## config.mk

```make
export PLATFORM = asap7
export DESIGN_NAME = pipeline_controller
export DESIGN_NICKNAME = d
export VERILOG_FILES = /design/src/rtl/pipeline_controller.sv
export SDC_FILE = /design/constraint.sdc
export NUM_CORES = 1
export LEC_CHECK = 0
export BUFFER_PORTS_ARGS = -buffer_cell BUFx2_ASAP7_75t_R
export CORE_ASPECT_RATIO = 0.5
export CORE_MARGIN = 3
export CORE_UTILIZATION = 46
export CORNER = TC
export DETAILED_ROUTE_END_ITERATION = 7
export GPL_TIMING_DRIVEN = 0
export PLACE_DENSITY_LB_ADDON = 0.1
export SETUP_SLACK_MARGIN = 5.0
export SLEW_MARGIN = 25
export SYNTH_ARGS = -nofsm -noshare
export SYNTH_HDL_FRONTEND = slang
export SYNTH_SLANG_ARGS = --single-unit
```

## constraint.sdc

```tcl
# times in ps, capacitances in fF
create_clock -name clk -period 280 [get_ports clk]
set_input_delay 14 -clock clk [delete_from_list [all_inputs] [get_ports clk]]
set_output_delay 14 -clock clk [all_outputs]
set_load 1 [all_outputs]
```

## src/rtl/pipeline_controller.sv

```systemverilog
// Purpose: pipeline sequencer for stall, flush and bubble controls, load-use detection, HALT drain and single-step gating.
// Latency: controls are combinational in the same cycle; state, drain counter and cycle count update on the next edge.
// Backpressure: a non-advance cycle (step mode with no i_step, or HALTED) drops every enable and holds all state.
module pipeline_controller #(
  parameter int NB_ADDR      = 5,
  parameter int DRAIN_CYCLES = 4,
  parameter int NB_CYCLE     = 32
) (
  input  logic                clk,
  input  logic                i_rst,
  input  logic                i_debug_mode,
  input  logic                i_step,
  input  logic                i_ex_memRead,
  input  logic [NB_ADDR-1:0]  i_ex_rt,
  input  logic [NB_ADDR-1:0]  i_id_rs,
  input  logic [NB_ADDR-1:0]  i_id_rt,
  input  logic                i_id_jump,
  input  logic                i_id_halt,
  output logic                o_pipe_en,
  output logic                o_pc_we,
  output logic                o_ifid_we,
  output logic                o_ifid_flush,
  output logic                o_idex_bubble,
  output logic                o_halted,
  output logic [1:0]          o_state,
  output logic [NB_CYCLE-1:0] o_cycle_count
);

  localparam int NB_DRAIN = $clog2(DRAIN_CYCLES + 1);

  typedef enum logic [1:0] {
    RUN    = 2'd0,
    DRAIN  = 2'd1,
    HALTED = 2'd2
  } state_t;

  state_t               state;
  logic [NB_DRAIN-1:0]  drain_cnt;
  logic [NB_CYCLE-1:0]  cycle_cnt;
  logic                 adv;
  logic                 lu;

  assign adv = (state != HALTED) && (!i_debug_mode || i_step);
  assign lu  = i_ex_memRead && (i_ex_rt != '0) &&
               ((i_ex_rt == i_id_rs) || (i_ex_rt == i_id_rt));

  always_comb begin
    o_pipe_en     = 1'b0;
    o_pc_we       = 1'b0;
    o_ifid_we     = 1'b0;
    o_ifid_flush  = 1'b0;
    o_idex_bubble = 1'b0;
    o_halted      = 1'b0;
    o_state       = 2'd0;
    o_cycle_count = '0;
    if (!i_rst) begin
      o_pipe_en     = adv;
      o_halted      = (state == HALTED);
      o_state       = state;
      o_cycle_count = cycle_cnt;
      if (adv) begin
        // HALT and load-use both hold fetch/decode; drain keeps bubbling until WB retires
        if ((state == DRAIN) || i_id_halt || lu) begin
          o_idex_bubble = 1'b1;
        end else begin
          o_pc_we      = 1'b1;
          o_ifid_we    = 1'b1;
          o_ifid_flush = i_id_jump;
        end
      end
    end
  end

  always_ff @(posedge clk) begin
    if (i_rst) begin
      state     <= RUN;
      drain_cnt <= '0;
      cycle_cnt <= '0;
    end else if (adv) begin
      cycle_cnt <= cycle_cnt + NB_CYCLE'(1);
      case (state)
        RUN: begin
          if (i_id_halt) begin
            state     <= DRAIN;
            drain_cnt <= NB_DRAIN'(DRAIN_CYCLES);
          end
        end
        DRAIN: begin
          drain_cnt <= drain_cnt - NB_DRAIN'(1);
          if (drain_cnt == NB_DRAIN'(1)) state <= HALTED;
        end
        default: state <= state;
      endcase
    end
  end

endmodule

```

=== Yosys cells after proc, flatten, opt, wreduce, memory -nomap -nowiden ===
Cells that the tools add are included.

* $add $sub $neg: 2
* Equal/unequal tests: 8
* Mux-type cells: 18
* Reductions and logical operators: 13

{| class="wikitable"
|+ Operator list
! cell !! number
|-
| adder 32 x 1 -> 32 bit, second input constant || 1
|-
| 2-to-1 mux 32 bit || 1
|-
| 2-to-1 mux 1 bit || 11
|-
| == test 5 bit || 2
|-
| 2-to-1 mux 2 bit || 3
|-
| case mux 3 bit (2 select lines) || 1
|-
| nonzero test 5 bit || 1
|-
| logical OR 1 bit || 4
|-
| inequality test 2 bit, second input constant || 2
|-
| case mux 2 bit (2 select lines) || 1
|-
| AND reduction 4 bit || 1
|-
| == test 3 x 1 -> 1 bit, second input constant || 1
|-
| logical AND 1 bit || 3
|-
| 2-to-1 mux 3 bit || 1
|-
| AND reduction 3 bit || 1
|-
| subtractor 3 x 1 -> 3 bit, second input constant || 1
|-
| == test 2 x 1 -> 1 bit, second input constant || 1
|-
| == test 2 bit, second input constant || 1
|-
| zero test 2 bit || 1
|-
| inequality test 2 x 1 -> 1 bit, second input constant || 1
|-
| nonzero test 2 bit || 1
|-
| zero test 1 bit || 1
|}

* Flip-flop bits (word level): 37
* Bits of input ports: 22

=== Logic depth before layout (Yosys ltp) ===
Gate-level depths: netlist of the first run.

* Depth in word-level cells: 7
* Mapped depth: 7

=== Least setup slack after synthesis of the first run ===
OpenSTA, ideal clock, no wires.

* Kind: reg-to-reg
* Start point: register cycle_cnt[10]
* End point: register cycle_cnt[31]
* Data arrival time: 297.0 ps
* Data required time: 259.8 ps
* Path slack: -37.1 ps
* Cell stages (with the launch flop): 8
* Path buffers: 2
* Clock period less this slack: 317.1 ps
* Path through: DFFHQNx1 -> OR5x1 -> OR5x1 -> OR3x1 -> BUFx6f -> BUFx12f -> OAI21x1 -> AND3x2

* Cells in the longest elaborated chain, start to end: 1

{| class="wikitable"
|+ Ends and longest elaborated chain
! element !! line !! RTL
|-
| from (decl) || 39 || <nowiki>logic [NB_CYCLE-1:0] cycle_cnt;</nowiki>
|-
| from (signal assigned) || 80 || <nowiki>cycle_cnt <= cycle_cnt + NB_CYCLE'(1);</nowiki>
|-
| adder 32 x 1 -> 32 bit || 80 ||
|}

No other way between the ends.
A chain may end at the register's enable or synchronous reset.

=== Worst setup path after layout of the first run ===
* Start point: register cycle_cnt[10]
* End point: register cycle_cnt[27]

Same word-level chain as after synthesis.

==> out/qor.csv, run 1 <==
stage,metric,value,unit
placement,place_ws,-51.17,ps
floorplan,core-area,61.82,um2
min_path,min_from,i_rst,
synthesis,seq_area_frac_synth,35.53,%
power,power_leakage,38.58,nW
sta,skew,4.467,ps
floorplan,die_area,205.4,um2
sta,worst_pin_slew,58.96,ps
synthesis,ys_types,28,
floorplan,rows,20,
synthesis,synthCells,228,
cells_and_area,final.fill_count,318,
floorplan,die_w,17.49,um
critical_path,r2r_start,cycle_cnt[10],
clocking,h-tree-depth,2,
power,ir_drop,3.301,mV
synthesis,syn_area,30.37,um2
route,wl,742,um
clocking,clk_latency,56,ps
global_routing,grt.overflow.total,0,
route,vias_per_cell,6.620,
synthesis,syn_area_per_cell,0.1332,um2
cells_and_area,final_cell_area,38.42,um2
global_routing,grt_first_pass_wirelength,1141,um
global_routing,grt_max_degree,12,
floorplan,io_pins,62,
placement,numPortBuffers,61,
min_path,hold_path.class,in2reg,
critical_path,cp-start-kind,flop,
power,p_per_area,8106,mW/mm2
critical_path,crit_type,reg2reg,
critical_path,crit_required,325,ps
route,drc,0,
placement,gp_congestion,0.5156,
clocking,clkSinkCount,37,
sta,setup_viol,12,
critical_path,worstSetupEndpointType,flop,
route,wl_per_cell,2.102,um
synthesis,syn-num-nets,250,
synthesis,ys_seq_elements,37,
sta,layout_setup_ws,-10.07,ps
status,outcome,"finished, violations left",
placement,dp_hpwl,600.8,um
critical_path,cp_max_fo,6,
route,drt_iter0_markers,49,
synthesis,ys_warn_count,1,
status,violations,negative setup slack,
cells_and_area,drive_gt1_share,48.88,%
cells_and_area,final_nets,335,
sta,max-slew-margin-rel,81.58,%
cells_and_area,synthToLayoutAreaGrowth,26.50,%
global_routing,grtUsageTotal,4.343,%
critical_path,cp_data_arrival_time,335,ps
route,vias,2337,
sta,rsz0062_at_grt,true,
clocking,clockRootBuffer,BUFx4,
run,max_cap_violations,0,
route,ant_nets,0,
route,first_pass_iters,4,
cells_and_area,final-instance-count-excl-fill,353,
clocking,clk_pin_slew,23,ps
critical_path,crit_start,cycle_cnt[10],
sta,finalMaxSlewViolations,0,
cells_and_area,diodes,0,
sta,fmax,3.447,GHz
sta,finalHoldViolCount,0,
clocking,clk_path_buf_depth,2,
sta,timing.final.crit_period,290.1,ps
sta,finalCritPeriodShare,103.6,%
floorplan,initial_core_util,49.13,%
sta,holdWs,8.413,ps
placement,place_area,35.98,um2
placement,place_inst,329,
floorplan,die_h,11.75,um
global_routing,grt_pass1_vias,2233,
clocking,cts-buffers-inserted,5,
clocking,cts_tree,built,
-- logic make-up after synthesis --
| kind of cell | Yosys count | synth area share (%) |
|---|---|---|
| simple gates | 106 | 31.73 |
| compound gates | 47 | 18.87 |
| flops | 37 | 35.53 |
| buf+inv | 22 | 5.425 |
| xor+xnor | 16 | 8.449 |
-- per-layer routing --
metal	routed length, um	global-route usage, %	share of wire (%)
M7	0	0	0
M6	0	0	0
M5	28	1.017	3.8
M4	148	5.006	20
M3	309	7.632	42
M2	256	7.869	35
-- layout make-up --
type,count,area (um2),area share [%]
buffer,14,1.385,3.605
inverter,8,0.3499,0.9108
multi-input combinational,169,17.95,46.72
clock inverter,1,0.07290,0.1898
sequential,37,10.79,28.08
clock buffer,6,0.7144,1.860
tap,40,1.166,3.036
timing repair buffer,78,5.992,15.60
-- what timing repair did --
| action | CTS | global route |
|---|---|---|
| gates resized for setup | 5 | 1 |
| endpoints found under the setup margin | 21 | 17 |
| pin swaps | 2 | 3 |
| setup buffers | 15 | 1 |
| gates cloned | 1 | 0 |
| hold buffers | 0 | 0 |
| hold endpoints to repair | 0 | 0 |
-- flip-flops by register name, indices dropped and copies added (netlist names) --
| name | flops |
|---|---|
| cycle_cnt | 32 |
| state | 2 |
| drain_cnt | 3 |
-- through the flow --
stage          util (%)  power (mW)  setup TNS [ps]
3_3_place_gp      58.21      0.2141          -675.6
3_5_place_dp      58.21      0.2147          -694.2
4_1_cts           61.91      0.3123          -110.7
5_1_grt           62.15      0.3211          -196.6
2_1_floorplan         -      0.2011          -445.0
6_report          62.15      0.3114          -89.34
-- path summary, 6_finish.rpt --
check | end | slack (ps) | depth (start not counted)
hold / removal | cycle_cnt[7] | 8 | 4
setup reg to reg | cycle_cnt[27] | -10 | 7
hold reg to reg | cycle_cnt[19] | 58 | 1
setup / recovery | cycle_cnt[27] | -10 | 7
-- cells in the final DEF, fill, tap and decap left out, types with 6 or more instances in the layout --
cell	netlist	routed
OR4x1	7	6
DFFHQNx1	37	37
OR3x1	17	17
XOR2x2	6	6
AND3x1	9	9
AND2x2	12	12
XNOR2x2	10	10
INVx1	8	8
OR2x2	7	7
NAND2x1	7	7
NOR2x1	36	36
OA211x2	13	13
OAI21x1	19	19
BUFx2	11	70
BUFx3	1	18
-- power breakdown --
group	internal, mW	leakage [nW]	switching [mW]
Sequential	0.160	8.14	0.00247
Clock	0.0487	0.981	0.0516
Combinational	0.0245	29.5	0.0242
-- worst max-delay path: stages (launching register included) --
cell and delay (ps):
DFFHQNx1 55, OR5x1 53, OR5x1 54, OR3x1 35, BUFx6f 23, BUFx12f 19, OAI21x1 12, AND3x2 29
-- Yosys cell counts --
library cell | n | area share [%]
AO21x1 | 3 | 0.86
BUFx2 | 11 | 2.6
DFFHQNx1 | 37 | 36
OR4x1 | 7 | 2.4
OAI22x1 | 1 | 0.48
BUFx3 | 1 | 0.29
OA21x2 | 3 | 1.0
BUFx12f | 1 | 0.86
XNOR2x2 | 10 | 5.3
INVx1 | 8 | 1.2
AO221x1 | 2 | 0.96
OR3x1 | 17 | 4.9
AND3x1 | 9 | 2.6
AND3x2 | 2 | 0.67
OR5x1 | 5 | 1.9
BUFx6f | 1 | 0.48
AOI221x1 | 2 | 1.3
AND2x2 | 12 | 3.5
OR2x2 | 7 | 2.0
AOI211x1 | 2 | 1.2
AND4x1 | 2 | 0.67
AOI21x1 | 2 | 0.77
AND5x1 | 2 | 0.77
NOR2x1 | 36 | 10
OA211x2 | 13 | 5.0
OAI21x1 | 19 | 7.3
NAND2x1 | 7 | 2.0
XOR2x2 | 6 | 3.2
No activity file was read; power rests on OpenSTA's default activity.
==> inputs of run 2 (changes only) <==
--- a/config.mk
+++ b/config.mk
@@ -14,6 +14,7 @@
 export GPL_TIMING_DRIVEN = 0
 export PLACE_DENSITY_LB_ADDON = 0.1
 export SETUP_SLACK_MARGIN = 5.0
+export SKIP_CTS_REPAIR_TIMING = 1
 export SLEW_MARGIN = 25
 export SYNTH_ARGS = -nofsm -noshare
 export SYNTH_HDL_FRONTEND = slang
==> out/qor.csv, run 2 (synthesized netlist as in run 1, its figures left out) <==
stage,metric,value,unit
status,outcome,"finished, violations left",
status,violations,negative setup slack,
global_routing,grt.busiest_layer,M2,
sta,holdWs,8.063,ps
critical_path,r2r_slack,-31,ps
global_routing,grtUsagem4,5.006,%
clocking,h-tree-depth,2,
clocking,cts_tree,built,
cells_and_area,mostFrequentLayoutCells,"BUFx2, DFFHQNx1, NOR2x1, BUFx3, OAI21x1",
sta,rsz0062_at_grt,true,
route,vias,2372,
sta,skew,4.277,ps
floorplan,die_w,17.49,um
power,power_leakage,40.12,nW
global_routing,use_m3,7.008,%
sta,finalHoldViolCount,0,
floorplan,die_h,11.75,um
critical_path,crit_type,reg2reg,
placement,gp_congestion,0.5156,
global_routing,grtUsageTotal,4.184,%
sta,timing.final.crit_period,311.1,ps
cells_and_area,multi_input_area,17.95,um2
clocking,cts-buffers-inserted,5,
cells_and_area,drive_gt1_share,50.00,%
critical_path,cp_max_fo,4,
floorplan,initial_core_util,49.13,%
critical_path,cp_data_arrival_time,357,ps
placement,numPortBuffers,61,
global_routing,grt_pass1_vias,2148,
critical_path,critPathCapture,cycle_cnt[17],
clocking,clockRootBuffer,BUFx4,
sta,finalMaxSlewViolations,0,
cells_and_area,layout_commonest_cell,BUFx2,
global_routing,grt_first_pass_wirelength,1098,um
sta,finalCritPeriodShare,111.1,%
placement,place_area,35.98,um2
run,max_cap_violations,0,
cells_and_area,diodes,0,
cells_and_area,final-instance-count-excl-fill,358,
floorplan,core-area,61.82,um2
global_routing,grt_max_degree,12,
route,first_pass_iters,4,
sta,fmax,3.215,GHz
route,wl,745,um
sta,worst_pin_slew,59.03,ps
cells_and_area,synthToLayoutAreaGrowth,28.57,%
global_routing,grt.overflow.total,0,
route,vias_per_cell,6.626,
cells_and_area,final_nets,340,
route,wl_per_cell,2.081,um
cells_and_area,ff_latch_area,10.79,um2
power,p_per_area,8061,mW/mm2
route,ant_nets,0,
cells_and_area,largest_reg_flops,32,
critical_path,reg2reg_to,cycle_cnt[17],
floorplan,die_area,205.4,um2
min_path,hold_path.class,in2reg,
sta,max-slew-margin-rel,81.55,%
power,ir_drop,3.319,mV
placement,place_ws,-51.17,ps
cells_and_area,final_cell_area,39.05,um2
route,drc,0,
clocking,clk_pin_slew,24,ps
cells_and_area,top_regs,"cycle_cnt (32), drain_cnt (3), state (2)",
critical_path,worst-r2r-cell-count,6,
sta,layout_setup_ws,-31.06,ps
placement,place_inst,329,
critical_path,cp-start-kind,flop,
cells_and_area,final.fill_count,322,
sta,setup_viol,16,
critical_path,r2r_start,cycle_cnt[8],
floorplan,io_pins,62,
clocking,clkSinkCount,37,
clocking,clk_latency,57,ps
critical_path,crit_start,cycle_cnt[8],
cells_and_area,top_register,cycle_cnt,
power,power,0.3147,mW
clocking,clk_path_buf_depth,2,
placement,dp_hpwl,600.8,um
route,drt_iter0_markers,41,
floorplan,rows,20,
critical_path,worstSetupEndpointType,flop,
global_routing,grtUsagem2,7.737,%
critical_path,crit_required,326,ps
[run 2: cell types whose count changed in the layout (fill, tap and decap cells not counted)]
cell,before,now
BUFx12f,1,2
INVx2,0,1
BUFx3,18,22
INVx1,8,7
[run 2: layout make-up]
cell class | instances | share of cell area [%]
Buffer | 14 | 3.697
Clock buffer | 6 | 1.830
Clock inverter | 1 | 0.1867
Inverter | 8 | 0.9335
Multi-Input combinational cell | 169 | 45.97
Sequential cell | 37 | 27.63
Tap cell | 40 | 2.987
Timing Repair Buffer | 83 | 16.77
[run 2: per-stage QoR]
| stage | TNS, ps | utilization (%) |
|---|---|---|
| 6_report | -354.7 | 63.16 |
| 5_1_grt | -446.5 | 63.16 |
| 4_1_cts | -634.2 | 59.48 |
| 3_5_place_dp | -694.2 | 58.21 |
| 3_3_place_gp | -675.6 | 58.21 |
| 2_1_floorplan | -445.0 | - |
[run 2: layer usage]
layer	vias to the layer above	wire (um)
M7	-	0
M6	0	0
M5	0	29
M4	31	151
M3	116	306
M2	1247	257
M1	978	-
[run 2: report_power, final]
group	leakage [nW]	internal [mW]	total, mW	switching, mW
sequential	8.14	0.160	0.163	0.00275
combinational	31.0	0.0262	0.0508	0.0245
clock	0.981	0.0488	0.101	0.0525
[run 2: worst min path at each step]
stage / startpoint / to / slack (ps) / depth (start not counted)
2_1_floorplan: i_rst / state[0] / 41 / 2
3_3_place_gp: cycle_cnt[19] / cycle_cnt[19] / 58 / 1
3_5_place_dp: cycle_cnt[19] / cycle_cnt[19] / 59 / 1
4_1_cts: i_rst / cycle_cnt[7] / 8 / 4
5_1_grt: i_rst / cycle_cnt[7] / 8 / 4
6_report: i_rst / cycle_cnt[7] / 8 / 4
[run 2: critical path, stage by stage (launching register included)]
cell and delay [ps]:
DFFHQNx1 66, OR5x1 57, OR5x1 53, BUFx3 23
OR4x1 45, XOR2x2 38, AND2x2 19
==> inputs of run 3 (changes only) <==
--- a/config.mk
+++ b/config.mk
@@ -10,6 +10,7 @@
 export CORE_MARGIN = 3
 export CORE_UTILIZATION = 46
 export CORNER = TC
+export CTS_BUF_LIST = BUFx2_ASAP7_75t_R BUFx4_ASAP7_75t_R BUFx8_ASAP7_75t_R
 export DETAILED_ROUTE_END_ITERATION = 7
 export GPL_TIMING_DRIVEN = 0
 export PLACE_DENSITY_LB_ADDON = 0.1
==> out/qor.csv, run 3 (synthesized netlist as in run 1, its figures left out) <==
stage,metric,value,unit
status,outcome,"finished, violations left",
status,violations,negative setup slack,
power,p_per_area,7721,mW/mm2
cells_and_area,final.fill_count,323,
cells_and_area,final-instance-count-excl-fill,358,
placement,place_inst,329,
critical_path,crit_top_cell,OR5x1,
clocking,clk_path_buf_depth,2,
route,wl,746,um
critical_path,crit_required,325,ps
sta,fmax,3.215,GHz
route,drt_iter0_markers,44,
cells_and_area,largest_reg_flops,32,
critical_path,r2r_slack,-31,ps
clocking,clkSinkCount,37,
route,first_pass_iters,4,
placement,dp_hpwl,600.8,um
route,drc,0,
placement,gp_congestion,0.5156,
sta,rsz0062_at_grt,true,
floorplan,die_h,11.75,um
power,ir_drop,2.750,mV
critical_path,cp_cell_sequence,OR5x1 -> OR5x1 -> BUFx3 -> OR4x1 -> XOR2x2 -> AND2x2,
critical_path,cp_data_arrival_time,356,ps
critical_path,r2r_start,cycle_cnt[8],
cells_and_area,final_nets,340,
clocking,cts_tree,built,
critical_path,crit_type,reg2reg,
clocking,h-tree-depth,2,
floorplan,die_w,17.49,um
critical_path,cp_max_fo,4,
cells_and_area,drive_gt1_share,50.00,%
global_routing,grt_first_pass_wirelength,1098,um
sta,layout_setup_ws,-31.08,ps
global_routing,grt_pass1_vias,2149,
critical_path,reg2reg_to,cycle_cnt[17],
sta,skew,4.233,ps
cells_and_area,diodes,0,
sta,finalHoldViolCount,0,
cells_and_area,top_register,cycle_cnt,
route,ant_nets,0,
critical_path,critPathCapture,cycle_cnt[17],
critical_path,cp-start-kind,flop,
cells_and_area,layout_commonest_cell,BUFx2,
route,wl_per_cell,2.084,um
global_routing,grt.overflow.total,0,
cells_and_area,mostFrequentLayoutCells,"BUFx2, DFFHQNx1, NOR2x1, BUFx3, OAI21x1",
sta,setup_viol,16,
floorplan,die_area,205.4,um2
floorplan,rows,20,
cells_and_area,top_regs,"cycle_cnt (32), drain_cnt (3), state (2)",
sta,finalMaxSlewViolations,0,
route,vias,2377,
sta,worst_pin_slew,59.82,ps
clocking,cts-buffers-inserted,5,
floorplan,core-area,61.82,um2
critical_path,crit_start,cycle_cnt[8],
sta,holdWs,8.699,ps
critical_path,critPathMaxStageDelay,66,ps
sta,timing.final.crit_period,311.1,ps
min_path,hold_path.class,in2reg,
clocking,clk_pin_slew,24,ps
run,max_cap_violations,0,
floorplan,initial_core_util,49.13,%
clocking,clockRootBuffer,BUFx4,
critical_path,worst-r2r-cell-count,6,
global_routing,grt_max_degree,12,
clocking,clk_latency,56,ps
power,power,0.3003,mW
floorplan,io_pins,62,
sta,tns,-357.7,ps
critical_path,cpMaxStageDelayCell,DFFHQNx1,
global_routing,grtUsageTotal,4.177,%
sta,finalCritPeriodShare,111.1,%
placement,numPortBuffers,61,
critical_path,worstSetupEndpointType,flop,
cells_and_area,synthToLayoutAreaGrowth,28.08,%
route,vias_per_cell,6.640,
power,power_leakage,39.86,nW
sta,max-slew-margin-rel,81.31,%
==> run 3: through the flow <==
| stage | setup slack [ps] | util (%) | area [um2] |
|---|---|---|---|
| after floorplan | -35.54 | - | 30.37 |
| after global placement | -50.28 | 58.21 | 35.98 |
| after detailed placement | -51.17 | 58.21 | 35.98 |
| after CTS | -46.68 | 59.25 | 36.63 |
| after global routing | -36.52 | 62.92 | 38.90 |
| final | -31.08 | 62.92 | 38.90 |
==> run 3: worst min path at each step <==
stage	endpoint	start	slack [ps]	cells after the start
3_3_place_gp	cycle_cnt[19]	cycle_cnt[19]	58	1
4_1_cts	cycle_cnt[7]	i_rst	8	4
3_5_place_dp	cycle_cnt[19]	cycle_cnt[19]	59	1
2_1_floorplan	state[0]	i_rst	41	2
6_report	cycle_cnt[7]	i_rst	9	4
5_1_grt	cycle_cnt[7]	i_rst	8	4
==> run 3: layout make-up <==
cell class	count	area, um2	share of cell area (%)
Sequential cell	37	10.79	27.74
Tap cell	40	1.166	2.999
Buffer	14	1.443	3.711
Timing Repair Buffer	83	6.546	16.83
Clock inverter	2	0.1312	0.3373
Inverter	8	0.3645	0.9370
Multi-Input combinational cell	169	17.95	46.14
Clock buffer	5	0.5103	1.312
==> run 3: power by group <==
part	internal (mW)	switching, mW
clock	0.0348	0.0521
sequential	0.160	0.00277
combinational	0.0262	0.0245
==> run 3: layer usage <==
metal  GRT usage [%]  vias up  routed length, um
M7                 0        -                  0
M6                 0        0                  0
M5            0.9966        0                 29
M4             5.006       31                147
M3             7.038      121                307
M2             7.720     1247                261
M1                 -      978                  -
==> run 3: worst max-delay path, delay by kind of cell (launching register included) <==
| family | cells | cell delay (ps) |
|---|---|---|
| XOR/XNOR | 1 | 38 |
| buffers and inverters | 1 | 23 |
| flip-flops | 1 | 66 |
| AND/OR/NAND/NOR | 4 | 174 |
